$ cat src/rtl/flash_bus_pkg.sv
// Types and constants shared between the 6809 bus bridge and the SPI flash engine.
package flash_bus_pkg;

  localparam int FLASH_ADDR_W = 24;

  localparam logic [7:0] FLASH_CMD_READ = 8'h03;
  localparam logic [7:0] FLASH_CMD_PP   = 8'h02;
  localparam logic [7:0] FLASH_CMD_WREN = 8'h06;
  localparam logic [7:0] FLASH_CMD_RDSR = 8'h05;

  // Byte returned to the CPU when a read is forced complete by the timeout.
  localparam logic [7:0] TIMEOUT_FILL = 8'hFF;

  typedef enum logic [2:0] {
    ST_IDLE,
    ST_RD_DRAIN,
    ST_RD_REQ,
    ST_RD_WAIT,
    ST_RD_HOLD
  } bridge_state_t;

  typedef struct packed {
    logic                    rw;
    logic [FLASH_ADDR_W-1:0] addr;
    logic [7:0]              data;
  } flash_req_t;

endpackage

$ cat src/rtl/bus_sync_edge.sv
// Multi-flop synchronizer for one asynchronous bus strobe, with rise/fall pulses.
module bus_sync_edge #(
  parameter int   STAGES  = 2,
  parameter logic RST_VAL = 1'b0
) (
  input  logic clk,
  input  logic reset,
  input  logic async_in,
  output logic level,
  output logic rise,
  output logic fall
);

  logic [STAGES-1:0] chain;
  logic              prev;

  always_ff @(posedge clk or negedge reset) begin
    if (!reset) begin
      chain <= {STAGES{RST_VAL}};
      prev  <= RST_VAL;
    end else begin
      chain <= {chain[STAGES-2:0], async_in};
      prev  <= chain[STAGES-1];
    end
  end

  assign level = chain[STAGES-1];
  assign rise  = level & ~prev;
  assign fall  = ~level & prev;

endmodule

$ cat src/rtl/flash_bus_bridge.sv
// 6809 bus front end for the SPI flash engine: stretched reads, posted writes
// through a one-entry buffer, and a timeout guard on every accepted request.
module flash_bus_bridge
  import flash_bus_pkg::*;
#(
  parameter logic [15:0] BASE_ADDR      = 16'hE000,
  parameter int          WINDOW_BITS    = 12,
  parameter int          SYNC_STAGES    = 2,
  parameter int          TIMEOUT_CYCLES = 1023
) (
  input  logic                    clk,
  input  logic                    reset,
  input  logic                    i_enable,
  input  logic                    i_Q,
  input  logic                    i_RW,
  input  logic [15:0]             i_ADDRESS_BUS,
  input  logic [7:0]              i_DataBus,
  output logic                    o_req_valid,
  output logic                    o_req_rw,
  output logic [FLASH_ADDR_W-1:0] o_req_addr,
  output logic [7:0]              o_req_data,
  input  logic                    i_req_ready,
  input  logic                    i_done,
  input  logic [7:0]              i_rdata,
  output logic [7:0]              o_spi_data,
  output logic                    o_data_oe,
  output logic                    o_MemoryReady,
  output logic                    o_timeout
);

  localparam int               CNT_W   = $clog2(TIMEOUT_CYCLES + 1);
  localparam logic [CNT_W-1:0] CNT_MAX = CNT_W'(TIMEOUT_CYCLES);

  logic e_lvl, e_rise, e_fall;
  logic q_lvl, q_rise, q_fall;
  logic rw_lvl, rw_rise, rw_fall;
  logic unused_ok;

  bus_sync_edge #(.STAGES(SYNC_STAGES), .RST_VAL(1'b0)) u_sync_e (
    .clk(clk), .reset(reset), .async_in(i_enable),
    .level(e_lvl), .rise(e_rise), .fall(e_fall));
  bus_sync_edge #(.STAGES(SYNC_STAGES), .RST_VAL(1'b0)) u_sync_q (
    .clk(clk), .reset(reset), .async_in(i_Q),
    .level(q_lvl), .rise(q_rise), .fall(q_fall));
  bus_sync_edge #(.STAGES(SYNC_STAGES), .RST_VAL(1'b1)) u_sync_rw (
    .clk(clk), .reset(reset), .async_in(i_RW),
    .level(rw_lvl), .rise(rw_rise), .fall(rw_fall));

  assign unused_ok = ^{e_rise, e_fall, q_lvl, rw_rise, rw_fall};

  bridge_state_t          state, state_n;
  logic [WINDOW_BITS-1:0] rd_addr, wb_addr, off;
  logic [7:0]             wb_data;
  logic                   wb_full, wr_stall, wr_qfell;
  logic                   busy, busy_rw;
  logic [CNT_W-1:0]       cnt;
  logic hit, accept, done_ok, tmo_hit, cmpl, rd_cmpl, wr_clear, wb_free;
  logic cap_post, cap_stall, capture, stall_set;
  logic rd_latch, rd_mrdy_clr, rd_mrdy_set, spi_load, oe_n;

  assign hit = (i_ADDRESS_BUS[15:WINDOW_BITS] == BASE_ADDR[15:WINDOW_BITS]);
  assign off = i_ADDRESS_BUS[WINDOW_BITS-1:0];

  // Valid and busy are mutually exclusive: a request is either offered or in flight.
  assign accept   = o_req_valid & i_req_ready;
  assign done_ok  = busy & i_done;
  assign tmo_hit  = busy & ~i_done & (cnt == CNT_MAX);
  assign cmpl     = done_ok | tmo_hit;
  assign rd_cmpl  = cmpl & busy_rw;
  assign wr_clear = cmpl & ~busy_rw;
  assign wb_free  = ~wb_full | wr_clear;

  // A Q-fall seen while stretched is remembered so the deferred capture cannot
  // miss its strobe if the buffer drains after Q has already dropped.
  assign cap_post  = q_fall & hit & ~rw_lvl & wb_free & ~wr_stall;
  assign stall_set = q_rise & hit & ~rw_lvl & ~wb_free & ~wr_stall;
  assign cap_stall = wr_stall & wb_free & (q_fall | wr_qfell);
  assign capture   = cap_post | cap_stall;

  always_comb begin
    state_n     = state;
    rd_latch    = 1'b0;
    rd_mrdy_clr = 1'b0;
    rd_mrdy_set = 1'b0;
    spi_load    = 1'b0;
    oe_n        = 1'b0;
    unique case (state)
      ST_IDLE: begin
        if (q_rise & hit & rw_lvl) begin
          rd_latch    = 1'b1;
          rd_mrdy_clr = 1'b1;
          state_n     = wb_free ? ST_RD_REQ : ST_RD_DRAIN;
        end
      end
      ST_RD_DRAIN: if (wb_free) state_n = ST_RD_REQ;
      ST_RD_REQ:   if (accept & o_req_rw) state_n = ST_RD_WAIT;
      ST_RD_WAIT: begin
        if (rd_cmpl) begin
          spi_load    = 1'b1;
          rd_mrdy_set = 1'b1;
          oe_n        = e_lvl;
          state_n     = ST_RD_HOLD;
        end
      end
      ST_RD_HOLD: begin
        oe_n = e_lvl;
        if (!e_lvl) state_n = ST_IDLE;
      end
      default: state_n = ST_IDLE;
    endcase
  end

  always_ff @(posedge clk or negedge reset) begin
    if (!reset) begin
      state         <= ST_IDLE;
      rd_addr       <= '0;
      wb_full       <= 1'b0;
      wb_addr       <= '0;
      wb_data       <= '0;
      wr_stall      <= 1'b0;
      wr_qfell      <= 1'b0;
      busy          <= 1'b0;
      busy_rw       <= 1'b0;
      cnt           <= '0;
      o_req_valid   <= 1'b0;
      o_req_rw      <= 1'b1;
      o_req_addr    <= '0;
      o_req_data    <= '0;
      o_spi_data    <= '0;
      o_data_oe     <= 1'b0;
      o_MemoryReady <= 1'b1;
      o_timeout     <= 1'b0;
    end else begin
      state <= state_n;
      if (rd_latch) rd_addr <= off;

      if (capture) begin
        wb_full <= 1'b1;
        wb_addr <= off;
        wb_data <= i_DataBus;
      end else if (wr_clear) begin
        wb_full <= 1'b0;
      end
      if (stall_set)      wr_stall <= 1'b1;
      else if (cap_stall) wr_stall <= 1'b0;
      wr_qfell <= wr_stall & ~cap_stall & (wr_qfell | q_fall);

      if (rd_mrdy_clr | stall_set)      o_MemoryReady <= 1'b0;
      else if (rd_mrdy_set | cap_stall) o_MemoryReady <= 1'b1;
      if (spi_load) o_spi_data <= done_ok ? i_rdata : TIMEOUT_FILL;
      o_data_oe <= oe_n;
      if (tmo_hit) o_timeout <= 1'b1;

      if (accept) begin
        o_req_valid <= 1'b0;
        busy        <= 1'b1;
        busy_rw     <= o_req_rw;
        cnt         <= '0;
      end else if (cmpl) begin
        busy <= 1'b0;
      end else if (busy) begin
        cnt <= cnt + 1'b1;
      end

      // The buffered write always goes out ahead of a waiting read.
      if (!o_req_valid && !busy) begin
        if (wb_full) begin
          o_req_valid <= 1'b1;
          o_req_rw    <= 1'b0;
          o_req_addr  <= FLASH_ADDR_W'(wb_addr);
          o_req_data  <= wb_data;
        end else if (state == ST_RD_REQ) begin
          o_req_valid <= 1'b1;
          o_req_rw    <= 1'b1;
          o_req_addr  <= FLASH_ADDR_W'(rd_addr);
        end
      end
    end
  end

endmodule

$ cat config.mk
export PLATFORM = ihp-sg13g2
export DESIGN_NAME = flash_bus_bridge
export DESIGN_NICKNAME = d
export VERILOG_FILES = /design/src/rtl/flash_bus_pkg.sv /design/src/rtl/bus_sync_edge.sv /design/src/rtl/flash_bus_bridge.sv
export SDC_FILE = /design/constraint.sdc
export NUM_CORES = 1
export LEC_CHECK = 0
export ABC_AREA = 1
export BUFFER_PORTS_ARGS = -buffer_cell sg13g2_buf_2
export CAP_MARGIN = 25
export CORE_ASPECT_RATIO = 0.7
export CORE_MARGIN = 35
export CORE_UTILIZATION = 48
export DETAILED_ROUTE_END_ITERATION = 8
export PLACE_DENSITY = 0.72
export SYNTH_ARGS = -nofsm -noshare
export SYNTH_HDL_FRONTEND = slang
export SYNTH_HIERARCHICAL = 1
export SYNTH_SLANG_ARGS = --single-unit
$ cat constraint.sdc
create_clock -name clk -period 1.4 [get_ports clk]
set_clock_uncertainty 0.15 [all_clocks]
set_input_delay 0.28 -clock clk [delete_from_list [all_inputs] [get_ports clk]]
set_output_delay 0.28 -clock clk [all_outputs]
set_load 0.05 [all_outputs]
==> impl_summary.txt, run 1 <==
----------------------------------------------------
[Status]
  Status ... finished, violations left
  Violated checks ... max-fanout violations

[Drt]
  Detailed-route DRC error count ... 0
  Number of iterations in the first detailed-routing pass ... 4
  Metal4 Routed Length ... about 320 um
  Number of nets with antenna violations after detailed routing ... 0
  DR WL/cell ... 25.2 um
  Detail Route Metal3 WL ... 6.82 mm
  Total via count after detailed routing ... 3232
  Vias per std cell ... about 5.4
  First-iteration detailed-routing DRC count ... 126
  Metal2 wire length ... 7.90 mm
  Aggregate routed wire length ... 15.0 mm

[Synth]
  Warnings, synthesis ... 6
  Post-synthesis instance area ... 7320 um^2
  Post-synthesis cell count ... 420
  Average size of a mapped cell ... 17.4 um^2

[STA]
  Number of max-fanout violations in the final report ... 1
  Final worst path period share ... around 100%
  Least-Margin Pin Slew ... between 0.2 and 0.25 ns
  Setup repair after global routing missed its margin ... yes
  Post-layout minimum cycle time ... about 1.4 ns
  Maximum frequency from static timing analysis ... 728 MHz
  Max-Slew Margin vs Limit ... 90.1%
  Total count of max-transition violations in the final report ... 0
  Final hold violation count ... 0
  Number of failing setup endpoints in the final timing report ... 0

[Clock network]
  Bufs on Longest Clock Path ... 2
  CTS tree ... done
  H-tree depth reported by CTS ... 4
  Clock-pin slew reported for the worst setup and hold paths after clock tree synthesis ... approximately 0.03 ns
  Number of sinks driven by the clock tree ... 90
  CTS root buffer ... sg13g2_buf_8
  Number of buffers created by CTS ... 17
  Worst-Skew Late Latency ... 0.30 ns

[Global routing]
  Final global-route overflow total ... 0
  Largest net degree at the start of global routing ... 17
  Number of global-route vias before repair ... around 3.4k
  First-pass GRT wire length ... 22.4 mm
  Overall track demand over capacity in global routing ... about 5.2%
  Number of antenna violations at the first check in global routing ... 0

[Finish]
  Post-layout nets ... around 630
  Area of all placed cells without fillers ... 9670 um^2
  Multi-input gate area in the final layout ... 2240 um^2
  Signed area change from the synthesized netlist to the final layout ... 32.1%
  FF/Latch Area ... 4420 um^2
  # diodes ... 0
  Layout filler cell count ... 665
  Share of layout cells above drive strength 1 ... 24.6%

[Setup path]
  Critical path class ... reg2reg
  Worst path required time ... 1.42 ns
  Critical Path End Type ... flop
  Worst setup SP type ... flop
  Largest fanout of any net on the critical path ... 8
  Data arrival at the endpoint of the critical path ... 1.39 ns

[Floorplan]
  Core Box Area ... around 14000 um^2
  Die width ... 218 um
  Number of well taps ... 0
  Die Ht ... 173 um
  Initial standard-cell utilization of the core ... 50.5%
  Number of rows in the core area ... 26
  Die Area ... 37700 um^2
  I/O pin count ... 84

[Place]
  Number of buffers inserted by port buffering ... 71
  HPWL after DPL ... 11.5 mm
  Placed cell area ... 8240 um^2
  Routability congestion estimate ... between 0.5 and 0.6

[Power and ir drop]
  Total power consumption of the routed design ... just over 9 mW
  Power density over the cells ... 958 nW/um^2
  Worst ir drop on vdd ... between 10000 and 15000 uV
  Static leakage power ... 381 nW

[Hold path]
  Path class of the lowest-slack min-delay path ... in2reg

[Job]
  Max-cap viol count ... 0

----------------------------------------------------
-- path summary, 6_finish.rpt --
path,start,end,slack [ns],cells after the start
worst max register to register,cnt[1],wb_data[2],0.03,10
worst min register to register,u_sync_rw/chain[0],u_sync_rw/chain[1],0.04,0
worst max-delay path,cnt[1],wb_data[2],0.03,10
min in group asynchronous,reset,wb_addr[8],0.05,1
max in group asynchronous,reset,o_spi_data[4],0.62,3
worst min-delay path,i_ADDRESS_BUS[9],wb_addr[9],0.04,3
-- layout by cell type (no fill, tap or decap), drive strengths merged, types with 2 or more instances in the layout --
cell type / n
mux2: 20
o21ai: 73
nor2: 20
nand2: 79
dfrbpq: 90
and2: 2
nand4: 2
tielo: 12
nor3: 6
nor2b: 8
inv: 74
nand2b: 2
buf: 164
dlygate4sd3: 23
a21oi: 10
nand3: 7
-- per-layer routing --
layer	up-vias	track usage (%)	part of all wire, %
Metal2	1446	12.4	53
Metal1	1730	-	-
Metal3	56	8.76	45
Metal5	-	0	0
Metal4	0	0.112	2.1
-- per-stage QoR --
step	TNS, ns	setup WS [ns]	cells	utilization, %	hold slack, ns
after floorplan	0	0.0567	431	-	0.0336
after CTS	-0.000400	-0.000400	585	65.4	0.000462
after detailed placement	-1.72	-0.110	531	56.9	0.0355
after global routing	-1.59	-0.0802	597	66.8	0.0221
after global placement	-0.675	-0.0491	531	56.9	0.0352
final	0	0.0271	597	66.8	0.0383
-- sequential cells by signal, summed over array words and instances, names as in the netlist, 2 cells and up --
register	count
u_sync_q/chain	2
o_spi_data	8
u_sync_rw/chain	2
state	3
u_sync_e/chain	2
o_req_addr	12
wb_addr	12
wb_data	8
rd_addr	12
cnt	10
o_req_data	8
-- worst max-delay path, cell delays in order (launching register included) --
cell and delay (ns):
sg13g2_dfrbpq_2 0.20, sg13g2_nand2_2 0.08, sg13g2_nor2_2 0.10, sg13g2_nand4_1 0.15, sg13g2_nand2_2 0.07, sg13g2_nand2_2 0.06
sg13g2_nand2_2 0.04, sg13g2_o21ai_1 0.10, sg13g2_buf_4 0.12, sg13g2_buf_4 0.09, sg13g2_o21ai_1 0.08
-- cell type report --
| class | count | share of cell area, % |
|---|---|---|
| timing repair buffer | 170 | 18.1 |
| clock inverter | 6 | 0.338 |
| sequential | 90 | 45.7 |
| multi-input combinational | 234 | 23.2 |
| tie | 12 | 0.901 |
| clock buffer | 17 | 7.75 |
| inverter | 68 | 4.00 |
-- repair_timing --
action	CTS	global route
setup buffers	10	10
resized for setup	6	18
hold endpoints to repair	22	2
endpoints found under the setup margin	25	54
pin swaps	7	7
cloned	0	0
hold buffers	21	2
-- power breakdown --
part	switching, mW	internal, mW
logic	1.30	0.828
clock network	0.782	1.72
registers	0.237	4.39
total	2.32	6.94
Note: power is estimated with default switching activity, not from simulation.
==> run 2: changes to the inputs <==
--- a/config.mk
+++ b/config.mk
@@ -12,6 +12,7 @@
 export CORE_MARGIN = 35
 export CORE_UTILIZATION = 48
 export DETAILED_ROUTE_END_ITERATION = 8
+export MAX_ROUTING_LAYER = Metal4
 export PLACE_DENSITY = 0.72
 export SYNTH_ARGS = -nofsm -noshare
 export SYNTH_HDL_FRONTEND = slang
==> impl_summary.txt, run 2 (synthesis results as in run 1) <==
----------------------------------------------------
[Floorplan]
  Die Ht ... 173 um (unchanged)
  Core Box Area ... 14500 um^2 (unchanged)
  Number of well taps ... 0 (unchanged)
  Die Area ... 37700 um^2 (unchanged)
  Initial standard-cell utilization of the core ... 50.5% (unchanged)
  Die width ... 218 um (unchanged)
  Number of rows in the core area ... 26 (unchanged)
  I/O pin count ... 84 (unchanged)

[Finish]
  Most common library cell in the layout ignoring fill and taps ... sg13g2_buf_2
  Post-layout nets ... 635 (was 632)
  Top flop regs ... o_req_addr x12, rd_addr x12, wb_addr x12 (unchanged)
  Layout Utilization ... 66.8% (about the same)
  Signed area change from the synthesized netlist to the final layout ... 32.3% (was 32.1%)
  Most frequent cells in the layout ... 85 x sg13g2_buf_2, 84 x sg13g2_dfrbpq_1, 73 x sg13g2_o21ai_1 (was 84 x sg13g2_dfrbpq_1, 84 x sg13g2_buf_2, 73 x sg13g2_o21ai_1)
  Share of layout cells above drive strength 1 ... 25.0% (was 24.6%)
  # diodes ... 0 (unchanged)
  Layout filler cell count ... 664 (was 665)
  Final Non-Filler Cells ... 600 (was 597)

[Drt]
  Vias per std cell ... 5.43 (was 5.41)
  Number of nets with antenna violations after detailed routing ... 0 (unchanged)
  DR WL/cell ... 25.1 um (was 25.2 um)
  Aggregate routed wire length ... 15.1 mm (was 15.0 mm)
  Number of iterations in the first detailed-routing pass ... 7 (was 4)
  Total via count after detailed routing ... 3257 (was 3232)
  Detailed-route DRC error count ... 0 (unchanged)
  First-iteration detailed-routing DRC count ... 157 (was 126)

[STA]
  Number of failing setup endpoints in the final timing report ... 0 (unchanged)
  Setup slack of the critical path after layout ... 0.00567 ns (was 0.0271 ns)
  Maximum frequency from static timing analysis ... 717 MHz (was 728 MHz)
  Least-Margin Pin Slew ... 0.249 ns (was 0.248 ns)
  Number of max-fanout violations in the final report ... 1 (unchanged)
  Final hold violation count ... 0 (unchanged)
  Total count of max-transition violations in the final report ... 0 (unchanged)
  Final worst path period share ... 99.6% (was 98.1%)
  Setup repair after global routing missed its margin ... yes (unchanged)
  Post-layout minimum cycle time ... 1.39 ns (was 1.37 ns)
  Max-Slew Margin vs Limit ... 90.1% (about the same)

[Clock network]
  CTS root buffer ... sg13g2_buf_8 (unchanged)
  CTS tree ... done (unchanged)
  Clock-pin slew reported for the worst setup and hold paths after clock tree synthesis ... 0.03 ns (about the same)
  Bufs on Longest Clock Path ... 2 (unchanged)
  H-tree depth reported by CTS ... 4 (unchanged)
  Number of sinks driven by the clock tree ... 90 (unchanged)
  Worst-Skew Late Latency ... 0.30 ns (about the same)
  Number of buffers created by CTS ... 17 (unchanged)

[Power and ir drop]
  Clock share of power ... 27.0% (was 27.1%)
  Switching Fraction ... 25.0% (about the same)
  Worst ir drop on vdd ... 12200 uV (about the same)
  Power density over the cells ... 957 nW/um^2 (was 958 nW/um^2)
  Gate power share ... 23.0% (about the same)
  Static leakage power ... 380 nW (was 381 nW)
  Total power consumption of the routed design ... 9.27 mW (was 9.26 mW)
  Portion of total power attributed to sequential cells ... 50.0% (about the same)
  Pint ... 6.95 mW (was 6.94 mW)
  Switching Power ... 2.32 mW (about the same)

[Setup path]
  Worst setup SP type ... flop (unchanged)
  FF-to-FF End ... cnt[5] (was wb_data[2])
  Data arrival at the endpoint of the critical path ... 1.43 ns (was 1.39 ns)
  Critical Path End Type ... flop (unchanged)
  Number of cells on the worst reg-to-reg path ... 12 (was 10)
  FF-to-FF setup slack ... 0.006 ns (was 0.03 ns)
  Startpoint of the worst register-to-register path ... cnt[0] (was cnt[1])
  Worst path required time ... 1.43 ns (was 1.42 ns)
  Largest fanout of any net on the critical path ... 7 (was 8)
  Critical path class ... reg2reg (unchanged)

[Global routing]
  Number of global-route vias before repair ... 3370 (was 3355)
  First-pass GRT wire length ... 22.5 mm (was 22.4 mm)
  Final global-route overflow total ... 0 (unchanged)
  Overall track demand over capacity in global routing ... 7.22% (was 5.23%)
  Largest net degree at the start of global routing ... 17 (unchanged)
  Number of antenna violations at the first check in global routing ... 0 (unchanged)

[Place]
  Number of buffers inserted by port buffering ... 71 (unchanged)
  HPWL after DPL ... 11.5 mm (unchanged)
  Post-Place Worst Slack ... -0.110 ns (unchanged)
  Routability congestion estimate ... 0.666 (was 0.545)
  Count of placed standard cells including taps ... 531 (unchanged)

[Job]
  Max-cap viol count ... 0 (unchanged)

[Hold path]
  Hold-critical path depth ... 3 (unchanged)
  Min-Delay Startpoint ... i_ADDRESS_BUS[7] (was i_ADDRESS_BUS[9])
  Worst hold endpoint ... rd_addr[7] (was wb_addr[9])
  Path class of the lowest-slack min-delay path ... in2reg (unchanged)

[Status]
  Violated checks ... max-fanout violations (unchanged)
  Status ... finished, violations left (unchanged)

----------------------------------------------------
run 2: changes by cell type in the layout (fill, tap and decap cells not counted), sizes merged:
cell         change
dlygate4sd3      -1
buf              +4
run 2: per-layer routing:
layer	up-vias	global-route usage (%)	wire (um)	part of all wire (%)
Metal1	1738	-	-	-
Metal2	1469	12.5	7840	52
Metal3	50	8.65	6960	46
Metal4	0	0.112	280	1.9
Metal5	-	-	0	0
run 2: final cells by class:
type | instances | area (um^2) | area share, %
clock inverter | 6 | 32.7 | 0.337
timing repair buffer | 173 | 1750 | 18.1
clock buffer | 17 | 749 | 7.74
multi-input combinational | 234 | 2250 | 23.3
tie | 12 | 87.1 | 0.900
inverter | 68 | 386 | 3.99
sequential | 90 | 4420 | 45.7
run 2: stage by stage:
stage	area, um^2	hold slack [ns]	TNS [ns]
finish	9680	0.0171	0
floorplan	7400	0.0336	0
CTS	9470	0.000462	-0.000400
detailed placement	8240	0.0355	-1.72
global route	9680	0.00146	-2.11
global placement	8240	0.0352	-0.675
run 2: worst max-delay path by stage:
stage | startpoint | end | slack (ns) | cells after the start
floorplan | o_req_valid | state[1] | 0.06 | 10
global placement | i_ADDRESS_BUS[14] | rd_addr[4] | -0.05 | 10
CTS | cnt[4] | wb_addr[9] | -0.0004 | 10
finish | cnt[0] | cnt[5] | 0.006 | 12
global route | cnt[3] | cnt[8] | -0.10 | 12
detailed placement | i_ADDRESS_BUS[15] | rd_addr[9] | -0.11 | 10
run 2: repair_timing:
action                     in CTS  in global routing
pin swaps                       7                  7
resized for setup               6                 22
hold endpoints to repair       22                  1
setup endpoints to repair      25                 54
setup buffers                  10                 14
hold buffers                   21                  1
run 2: power groups by stage:
stage | combinational (mW) | clock [mW] | sequential (mW)
final | 2.13 | 2.50 | 4.63
after global routing | 2.31 | 2.63 | 4.68
after global placement | 1.98 | 0 | 4.63
after detailed placement | 2.03 | 0 | 4.65
after floorplan | 0.982 | 0 | 5.05
after CTS | 2.09 | 2.54 | 4.63
run 2: worst max-delay path, cell delays in order (launching register included):
cell             delay [ns]
sg13g2_dfrbpq_2        0.21
sg13g2_nand2_2         0.08
sg13g2_nor2_2          0.10
sg13g2_buf_2           0.10
sg13g2_nand2_2         0.05
sg13g2_nor2b_2         0.06
sg13g2_nand4_1         0.11
sg13g2_nand2_2         0.11
sg13g2_inv_4           0.06
sg13g2_buf_1           0.08
sg13g2_buf_1           0.08
sg13g2_a21oi_2         0.06
sg13g2_nor2_1          0.04
